**config.mk**
```make
export PLATFORM = ihp-sg13g2
export DESIGN_NAME = labeled_route_sink
export DESIGN_NICKNAME = d
export VERILOG_FILES = /design/src/rtl/labeled_route_sink_pkg.sv /design/src/rtl/labeled_route_sink_fifo.sv /design/src/rtl/labeled_route_sink.sv
export SDC_FILE = /design/constraint.sdc
export NUM_CORES = 1
export LEC_CHECK = 0
export ABC_AREA = 1
export CAP_MARGIN = 20
export CORE_MARGIN = 20
export CORE_UTILIZATION = 55
export DETAILED_ROUTE_END_ITERATION = 10
export DONT_BUFFER_PORTS = 1
export GPL_ROUTABILITY_DRIVEN = 1
export PLACE_DENSITY_LB_ADDON = 0.2
export SLEW_MARGIN = 20
export SYNTH_ARGS = -nofsm -noshare
export SYNTH_HDL_FRONTEND = slang
export SYNTH_SLANG_ARGS = --single-unit
```
**constraint.sdc**
```tcl
create_clock -name clk -period 1.55 [get_ports clk]
set_input_delay 0.2325 -clock clk [delete_from_list [all_inputs] [get_ports clk]]
set_output_delay 0.2325 -clock clk [all_outputs]
set_load 0.1 [all_outputs]
```
**src/rtl/labeled_route_sink_pkg.sv**
```systemverilog
// rtl/labeled_route_sink_pkg.sv - shared label encoding and sizing helper for the labeled route sink
package labeled_route_sink_pkg;

  localparam int LBL_W = 1;
  localparam logic [LBL_W-1:0] LBL_L = 1'b0;
  localparam logic [LBL_W-1:0] LBL_H = 1'b1;

  function automatic int ptr_w(input int depth);
    return (depth > 1) ? $clog2(depth) : 1;
  endfunction

endpackage

```
**src/rtl/labeled_route_sink_fifo.sv**
```systemverilog
// rtl/labeled_route_sink_fifo.sv - single-domain FIFO with scrub-on-pop and optional drop-on-full
module labeled_fifo
  import labeled_route_sink_pkg::*;
#(
  parameter int DW           = 8,
  parameter int DEPTH        = 4,
  parameter bit DROP_ON_FULL = 1'b0
) (
  input  logic          clk,
  input  logic          rst,
  input  logic          push,
  input  logic [DW-1:0] push_data,
  input  logic          pop_ready,
  output logic          pop_valid,
  output logic [DW-1:0] pop_data,
  output logic          full,
  output logic          ovf
);

  localparam int PW = ptr_w(DEPTH);
  localparam logic [PW:0] FULL_CNT = (PW+1)'(DEPTH);

  logic [DW-1:0] mem [DEPTH];
  logic [PW-1:0] wr_ptr;
  logic [PW-1:0] rd_ptr;
  logic [PW:0]   count;
  logic          empty;
  logic          pop_en;
  logic          push_en;

  assign empty   = (count == '0);
  assign full    = (count == FULL_CNT);
  assign pop_en  = pop_ready && !empty;
  // A full drop-mode FIFO can still take the push when its head leaves this cycle.
  assign push_en = push && (!full || (DROP_ON_FULL && pop_en));
  assign ovf     = DROP_ON_FULL && push && full && !pop_en;

  assign pop_valid = !empty;
  assign pop_data  = mem[rd_ptr];

  always_ff @(posedge clk) begin
    if (rst) begin
      wr_ptr <= '0;
      rd_ptr <= '0;
      count  <= '0;
      for (int i = 0; i < DEPTH; i++) mem[i] <= '0;
    end else begin
      // Scrub first so a full push+pop onto the same slot keeps the new data.
      if (pop_en) begin
        mem[rd_ptr] <= '0;
        rd_ptr      <= rd_ptr + PW'(1);
      end
      if (push_en) begin
        mem[wr_ptr] <= push_data;
        wr_ptr      <= wr_ptr + PW'(1);
      end
      case ({push_en, pop_en})
        2'b10:   count <= count + (PW+1)'(1);
        2'b01:   count <= count - (PW+1)'(1);
        default: count <= count;
      endcase
    end
  end

endmodule

```
**src/rtl/labeled_route_sink.sv**
```systemverilog
// rtl/labeled_route_sink.sv - splits a labeled stream into isolated L and H domain channels
module labeled_route_sink
  import labeled_route_sink_pkg::*;
#(
  parameter int DW    = 8,
  parameter int DEPTH = 4,
  parameter int CW    = 8
) (
  input  logic             clk,
  input  logic             rst,
  input  logic             in_valid,
  output logic             in_ready,
  input  logic [LBL_W-1:0] in_lbl,
  input  logic [DW-1:0]    in_data,
  output logic             l_valid,
  input  logic             l_ready,
  output logic [DW-1:0]    l_data,
  output logic             h_valid,
  input  logic             h_ready,
  output logic [DW-1:0]    h_data,
  output logic [CW-1:0]    h_ovf_cnt
);

  logic l_full;
  logic l_push;
  logic l_ovf_unused;
  logic h_push;
  logic h_ovf;
  logic h_full_unused;
  logic accept;

  // in_ready sees only L state, so H occupancy can never leak into L timing.
  assign in_ready = (in_lbl == LBL_H) ? 1'b1 : !l_full;
  assign accept   = in_valid && in_ready;
  assign l_push   = accept && (in_lbl == LBL_L);
  assign h_push   = accept && (in_lbl == LBL_H);

  labeled_fifo #(
    .DW           (DW),
    .DEPTH        (DEPTH),
    .DROP_ON_FULL (1'b0)
  ) u_l_fifo (
    .clk       (clk),
    .rst       (rst),
    .push      (l_push),
    .push_data (in_data),
    .pop_ready (l_ready),
    .pop_valid (l_valid),
    .pop_data  (l_data),
    .full      (l_full),
    .ovf       (l_ovf_unused)
  );

  labeled_fifo #(
    .DW           (DW),
    .DEPTH        (DEPTH),
    .DROP_ON_FULL (1'b1)
  ) u_h_fifo (
    .clk       (clk),
    .rst       (rst),
    .push      (h_push),
    .push_data (in_data),
    .pop_ready (h_ready),
    .pop_valid (h_valid),
    .pop_data  (h_data),
    .full      (h_full_unused),
    .ovf       (h_ovf)
  );

  always_ff @(posedge clk) begin
    if (rst) begin
      h_ovf_cnt <= '0;
    end else if (h_ovf && (h_ovf_cnt != '1)) begin
      h_ovf_cnt <= h_ovf_cnt + CW'(1);
    end
  end

endmodule

```
==> metrics.cfg, run 1 <==
[timing]
clock_skew_ns = 0.004009
setup_viol = 0
rsz0062_at_grt = false
tightest_slew_ns = 0.4614
slew_headroom_pct = 81.60
finalHoldViolCount = 0
drv_slew = 0
timing.fmax_mhz = 692.5
post-route-period-util_pct = 93.16
setup_tns_ns = 0
whs_ns = 0.009513
period_minus_slack_ns = 1.444
drv_fanout = 1

[global_routing]
grt_pass1_wl_um = 26240
grt_overflow = 0
track_usage_pct = 8.729
antenna_found_initial = 0
first_global_vias = 4061
grt_max_degree = 18

[worst_setup_path]
crit_path_end_kind = output port
slowest_stage = dfrbpq_1
worstPathBufferInverterCount = 3
path_max_fanout = 7
slowest_delay_ns = 0.25
path_delay_family = buffers and inverters
crit_top_cell = buf_2
path_class = reg2out
r2r_setup_slack_ns = 0.25
cp_data_required_time_ns = 1.32
path_cells = buf_2 -> buf_2 -> a21oi_1 -> a22oi_1 -> buf_8
worstSetupStartpointType = flip-flop
crit_arrival_ns = 1.21

[floorplanning]
io_pins = 41
die_height_um = 162.7
rows = 31
tap_cells = 0
die-area_um2 = 26490
die_x_um = 162.7
initial_utilization_pct = 57.77
core_area_um2 = 14340

[logic_synthesis]
yosys_warnings = 1
synth_ff_type = dfrbpq_1
synth_cells = 561
syn_area_um2 = 8286
ys_seq_area_share_pct = 53.21
synth_top_area_share_pct = 53.21
post_synth_num_cell_types = 23
avgSynthCellArea_um2 = 14.77
yosysTopAreaCell = dfrbpq_1
synth.area.top_cells = dfrbpq_1 (53%), nand2_1 (16%), nand3_1 (7.1%)
ys_ff_latch = 90

[routing]
drc = 0
num_vias = 4085
dr.pass1.iters = 4
antenna_left = 0
vias_per_cell = 5.721
wl_per_cell_um = 23.98
drt_iter0_drc = 235
wl_um = 17120

[placed_design]
dp_hpwl_um = 12120
numPortBuffers = 0
place_congestion = 0.4946

[clock_network]
postCtsSetupBuffers = 0
cts_tree = done
cts_root_buf = buf_4
cts-buffers-inserted = 17
path_clk_slew_ns = 0.03
cts_max_level = 4
cts.sinks = 90
clk_latency_ns = 0.33
cts.path.max_buffers = 2

[final_layout]
layout_common_cells = nand2_1 (182), dfrbpq_1 (90), tiehi (90), nand3_1 (65), a21oi_1 (50)
n_antenna_cell = 0
finish.utilization_pct = 69.58
area_growth_syn_to_layout_pct = 20.43
drive_above_1_share_pct = 9.944
nets = 724
final_common_cell = nand2_1

[pwr]
power-per-cell-area_nw_per_um2 = 623.0
ir_drop_mv = 11.79
p_leak_nw = 319.1

[hold_path]
min_path_type = in2reg

[outcome]
violations = max-fanout violations
status = complete, but fails checks

[run]
maxCapViolCount = 0

-- report_power, final --
group / switching [W] / total (W) / internal (W)
registers: 0.0000898 / 0.00345 / 0.00336
clock network: 0.000579 / 0.00137 / 0.000789
logic: 0.00102 / 0.00140 / 0.000373
total: 0.00169 / 0.00622 / 0.00452
-- path summary, 6_finish.rpt --
path                       from                  to  depth (start not counted)
max                   flip-flop           h_data[5]                          5
min                  in_data[2]  u_h_fifo.mem[3][2]                          2
min reg2reg  u_l_fifo.mem[3][6]  u_l_fifo.mem[3][6]                          2
max reg2reg   u_h_fifo.count[0]  u_h_fifo.mem[2][1]                          8
-- kinds of logic (layout without fill, tap and decap cells) --
kind of cell | Yosys count | count (layout) | synth area share (%)
and+or+nand+nor | 314 | 314 | 30.66
other | 1 | 90 | 0.08759
xor gates and xnor gates | 3 | 3 | 0.5255
DFF | 90 | 90 | 53.21
buffers and inverters | 69 | 133 | 5.650
AOI/OAI and AO/OA | 84 | 84 | 9.869
-- per-stage QoR --
stage	cells	power (W)	setup slack, ns	cell area (µm²)
after floorplan	650	0.004486	0.07629	8932
after global routing	714	0.006431	0.005442	9979
after global placement	670	0.004763	0.3103	9210
after CTS	704	0.006195	0.02186	9814
after detailed placement	670	0.004805	0.2441	9210
final	714	0.006217	0.1060	9979
-- routing by layer --
metal   vias to the layer above  track usage (%)  wire length, µm
Metal2                     1840            21.81             8887
Metal3                      121            14.02             7560
Metal1                     2124                -                -
Metal5                        -                0                0
Metal4                        0                0              675
-- layout make-up --
cell class                      count  area (µm²)
Timing Repair Buffer               68       831.0
Fill cell                         731        4364
Multi-Input combinational cell    401        3402
Clock buffer                       17       391.9
Sequential cell                    90        4409
Inverter                           42       259.5
Tie cell                           90       653.2
Clock inverter                      6       32.66
-- cell usage after synthesis, types with 2 or more instances --
cell / count
buf_2: 7
nand3_1: 65
nor2b_2: 2
o21ai_1: 13
nor2b_1: 3
a22oi_1: 16
nand2_2: 11
dfrbpq_1: 90
inv_1: 33
a21oi_2: 5
inv_4: 4
a21oi_1: 50
inv_2: 5
nand2_1: 182
nand4_1: 9
nor2_2: 9
nor3_1: 9
buf_1: 20
xor2_1: 2
nor2_1: 23
-- repair_timing --
action                                  in CTS  in global routing
gates resized for setup                      0                  5
endpoints found under the hold margin       32                 17
hold buffers                                11                  8
endpoints found under the setup margin       0                  8
-- flip-flops by register name (all words and copies together) (netlist names), named ones only --
name	cells
h_ovf_cnt	8
u_h_fifo.count	3
u_h_fifo.mem	32
u_h_fifo.rd_ptr	2
u_h_fifo.wr_ptr	2
u_l_fifo.count	3
u_l_fifo.mem	32
u_l_fifo.rd_ptr	2
u_l_fifo.wr_ptr	2
(Power assumes the default switching activity.)
==> run 2, diff against run 1 <==
Settings changed: ABC_AREA 1 to default.
==> metrics.cfg, run 2 <==
[timing]
timing.fmax_mhz = 684.4
post-route-period-util_pct = 94.27
clock_skew_ns = 0.004725
fin_ws_ns = 0.08887
finalHoldViolCount = 0
drv_slew = 0
slew_headroom_pct = 81.47
period_minus_slack_ns = 1.461
tightest_slew_ns = 0.4645
setup_tns_ns = 0
drv_fanout = 1
rsz0062_at_grt = false
whs_ns = 0.02075
setup_viol = 0

[worst_setup_path]
path_max_fanout = 8
rr_worst_depth = 7
r2r-start = u_h_fifo.count[2]
reg2reg_to = u_h_fifo.mem[3][6]
r2r_setup_slack_ns = 0.18
critPathCapture = h_data[2]
crit_arrival_ns = 1.23
worstSetupStartpointType = flip-flop
crit_path_end_kind = output port
path_class = reg2out
cp_data_required_time_ns = 1.32

[routing]
wl_um = 16550
dr_wl_metal3_um = 6876
drc = 0
antenna_left = 0
num_vias = 4055
dr.pass1.iters = 4
vias_per_cell = 6.316
drt_iter0_drc = 240
top_layer = Metal5
wl_per_cell_um = 25.78
metal2_length_um = 8937
metal4_length_um = 710

[global_routing]
grt_overflow = 0
grt_max_degree = 23
first_global_vias = 3991
antenna_found_initial = 0
grt_pass1_wl_um = 25950
track_usage_pct = 8.039

[floorplanning]
die-area_um2 = 28150
io_pins = 41
tap_cells = 0
initial_utilization_pct = 56.59
die_x_um = 167.8
die_height_um = 167.8
rows = 33
core_area_um2 = 15870

[final_layout]
n_antenna_cell = 0
fin_cells = 642
reg.largest.list = u_h_fifo.mem x32, u_l_fifo.mem x32, h_ovf_cnt x8
nets = 652
drive_above_1_share_pct = 7.477
finish.utilization_pct = 64.88
layout_common_cells = dfrbpq_1 (90), tiehi (90), buf_1 (55), nand2_1 (47), a21o_1 (43)
area_growth_syn_to_layout_pct = 14.65

[logic_synthesis]
synth_commonest_cells = dfrbpq_1 (90), nand2_1 (47), a21o_1 (43)
ys_seq_area_share_pct = 49.10
yosys_warnings = 1
synth_cells = 494
yosysMostFrequentCell = dfrbpq_1
avgSynthCellArea_um2 = 18.18
synth_ff_type = dfrbpq_1
yosysTopAreaCell = dfrbpq_1
post_synth_num_cell_types = 35
ys_ff_latch = 90
synth_top_area_share_pct = 49.10
synth.area.top_cells = dfrbpq_1 (49%), mux4_1 (6.8%), a21o_1 (6.1%)
syn_area_um2 = 8979

[clock_network]
cts_tree = done
path_clk_slew_ns = 0.04
cts_root_buf = buf_4
cts_max_level = 4
cts.path.max_buffers = 2
cts-buffers-inserted = 17
ctsResizeCount = 0
cts.sinks = 90
postCtsSetupBuffers = 0
clk_latency_ns = 0.33

[placed_design]
numPortBuffers = 0
dp_hpwl_um = 11790
place_congestion = 0.4782
numPlacedInstances = 607
pre_cts_ws_ns = 0.2306

[outcome]
violations = max-fanout violations
status = complete, but fails checks

[pwr]
internal-power_w = 0.004114
power_frac_clock_pct = 27.5
p_seq_share_pct = 64.7
combinationalPowerShare_pct = 7.8
power-per-cell-area_nw_per_um2 = 483.5
ir_drop_mv = 3.991
p_leak_nw = 400.2
switchingPower_w = 0.0008629
switching_share_pct = 17.34

[run]
maxCapViolCount = 0

[hold_path]
worstHoldPathCells = 2
min_path_type = in2reg

==> run 2: logic make-up (layout without fill, tap and decap cells) <==
family,Yosys count,count (layout),synth area share (%)
muxes,22,22,8.002
buffers and inverters,67,126,6.668
AOI/OAI and AO/OA,96,96,12.89
DFF,90,90,49.10
and+or+nand+nor,213,213,22.45
other,1,90,0.08082
xor gates and xnor gates,5,5,0.8082
==> run 2: what timing repair did <==
| action | in CTS | in global routing |
|---|---|---|
| hold buffers | 6 | 4 |
| endpoints found under the setup margin | 0 | 0 |
| hold endpoints to repair | 27 | 6 |
==> run 2: final cells by class <==
| class | instances | area [µm²] |
|---|---|---|
| multi-input combinational | 336 | 3964 |
| sequential | 90 | 4409 |
| clock inverter | 6 | 32.66 |
| inverter | 18 | 99.79 |
| timing repair buffer | 85 | 743.9 |
| clock buffer | 17 | 391.9 |
| tie | 90 | 653.2 |
| fill | 764 | 5572 |
==> run 2: stage by stage <==
step	cell area [µm²]	power, W
after floorplan	9625	0.003560
after global placement	9693	0.003604
after detailed placement	9693	0.003610
after CTS	10220	0.004992
after global routing	10290	0.005118
final	10290	0.004977
==> run 2: layer usage <==
layer   global-route usage [%]  vias up
Metal1                       -     2084
Metal2                   21.56     1800
Metal3                   11.78      165
Metal4                       0        6
Metal5                       0        -
==> run 2: worst min-delay path by stage <==
stage | start | to | slack (ns)
after global placement | u_h_fifo.mem[1][3] | u_h_fifo.mem[1][3] | 0.29
after CTS | in_data[2] | u_h_fifo.mem[1][2] | 0.0008
final | in_data[0] | u_h_fifo.mem[3][0] | 0.02
after detailed placement | u_h_fifo.mem[1][7] | u_h_fifo.mem[1][7] | 0.30
after floorplan | u_h_fifo.mem[1][0] | u_h_fifo.mem[1][0] | 0.28
after global routing | in_data[0] | u_h_fifo.mem[3][0] | 0.001
==> run 2: power groups by stage <==
stage               registers, W  logic (W)  clock network [W]
global placement         0.00325   0.000353                  0
global route             0.00322   0.000420            0.00148
CTS                      0.00322   0.000376            0.00140
floorplan                0.00324   0.000317                  0
finish                   0.00322   0.000389            0.00137
detailed placement       0.00325   0.000358                  0
==> run 2: worst max-delay path, cell delays in order, from the launching register on <==
cell	delay (ns)
dfrbpq_1	0.17
buf_2	0.22
mux4_1	0.30
buf_2	0.20
==> run 3, diff against run 2 <==
Settings changed: REMOVE_ABC_BUFFERS from default to 1.
==> metrics.cfg, run 3 (synthesis results as in run 2) <==
[outcome]
status = complete, but fails checks
violations = max-fanout violations

[global_routing]
antenna_found_initial = 0
first_global_vias = 4095
grt_max_degree = 22
grt_pass1_wl_um = 26470
grt_overflow = 0
track_usage_pct = 8.183

[routing]
dr.pass1.iters = 4
wl_per_cell_um = 26.17
drc = 0
metal2_length_um = 9039
antenna_left = 0
num_vias = 4134
vias_per_cell = 6.389
metal4_length_um = 741
wl_um = 16930
dr_wl_metal3_um = 7149
drt_iter0_drc = 278

[placed_design]
numPortBuffers = 0
pre_cts_ws_ns = 0.2717
dp_hpwl_um = 11810
place_congestion = 0.4763

[timing]
drv_fanout = 1
timing.fmax_mhz = 681.6
tightest_slew_ns = 0.4695
fin_ws_ns = 0.08278
finalHoldViolCount = 0
rsz0062_at_grt = false
slew_headroom_pct = 81.28
setup_viol = 0
clock_skew_ns = 0.006086
post-route-period-util_pct = 94.66
drv_slew = 0
period_minus_slack_ns = 1.467
whs_ns = 0.01357

[clock_network]
cts_tree = done
cts.sinks = 90
cts_max_level = 4
cts-buffers-inserted = 17
clk_latency_ns = 0.34
cts_root_buf = buf_4
path_clk_slew_ns = 0.04
postCtsSetupBuffers = 0
cts.path.max_buffers = 2

[worst_setup_path]
rr_worst_depth = 6
path_class = reg2out
crit_top_cell = buf_2
crit_path_end_kind = output port
slowest_delay_ns = 0.30
worstSetupStartpointType = flip-flop
r2r-start = u_h_fifo.count[2]
path_cells = buf_2 -> mux4_1 -> buf_2
reg2reg_to = u_h_fifo.mem[2][3]
cp_data_required_time_ns = 1.32
slowest_stage = mux4_1
crit_arrival_ns = 1.23
r2r_setup_slack_ns = 0.21
path_max_fanout = 8

[final_layout]
drive_above_1_share_pct = 7.264
reg.largest.list = u_h_fifo.mem x32, u_l_fifo.mem x32, h_ovf_cnt x8
nets = 657
area_growth_syn_to_layout_pct = 15.30
n_antenna_cell = 0
layout_common_cells = dfrbpq_1 (90), tiehi (90), buf_1 (59), nand2_1 (47), a21o_1 (43)

[floorplanning]
tap_cells = 0
die-area_um2 = 28150
initial_utilization_pct = 56.59
io_pins = 41
core_area_um2 = 15870
die_height_um = 167.8
die_x_um = 167.8
rows = 33

[pwr]
ir_drop_mv = 5.030
p_leak_nw = 392.8
power-per-cell-area_nw_per_um2 = 482.2
finalPower_w = 0.004992

[run]
maxCapViolCount = 0

[hold_path]
hold_end = u_h_fifo.mem[2][2]
min_path_type = in2reg
worstHoldPathCells = 2
min_from = in_data[2]

==> run 3: cell types whose count changed in the layout (fill, tap and decap cells not counted), sizes merged <==
cell         before  now
dlygate4sd3      10   12
buf              92   95
==> run 3: how the worst max path moves through the flow <==
stage	slack (ns)	end	cells after the start
2_1_floorplan	-0.53	u_h_fifo.mem[0][0]	4
3_3_place_gp	0.29	h_ovf_cnt[3]	4
3_5_place_dp	0.27	h_ovf_cnt[3]	4
4_1_cts	0.03	l_data[1]	3
5_1_grt	0.01	h_data[5]	3
6_report	0.08	h_data[0]	3
==> run 3: timing repair <==
item / 4_1_cts / 5_1_grt
hold endpoints to repair: 30 / 9
resized for setup: 0 / 1
endpoints found under the setup margin: 0 / 1
hold buffers: 7 / 5
==> run 3: metrics by stage <==
step	area [µm²]	setup TNS [ns]	instances	utilization, %
2_1_floorplan	9126	-11.86	534	-
3_3_place_gp	9705	0	609	61.17
3_5_place_dp	9705	0	609	61.17
4_1_cts	10240	0	639	64.56
5_1_grt	10350	0	647	65.25
6_report	10350	0	647	65.25
==> run 3: area by class of cell <==
cell class	instances	area, µm²
Fill cell	787	5514
Sequential cell	90	4409
Inverter	18	99.79
Timing Repair Buffer	90	802.0
Clock buffer	17	391.9
Tie cell	90	653.2
Clock inverter	6	32.66
Multi-Input combinational cell	336	3964
==> run 3: where the power goes <==
part,switching [W],total (W),internal (W)
Sequential,0.0000210,0.00322,0.00320
Combinational,0.000265,0.000396,0.000130
Clock,0.000587,0.00138,0.000791
Total,0.000873,0.00499,0.00412
==> run 3: critical path: cells and delay by family, from the launching register on <==
| family | cells | cell delay (ns) |
|---|---|---|
| mux | 1 | 0.30 |
| buf+inv | 2 | 0.42 |
| flops | 1 | 0.17 |
==> run 3: layer usage <==
layer   part of all wire [%]  global-route usage (%)
Metal3                    42                   12.11
Metal4                   4.4                  0.2102
Metal5                     0                       0
Metal2                    53                   21.58
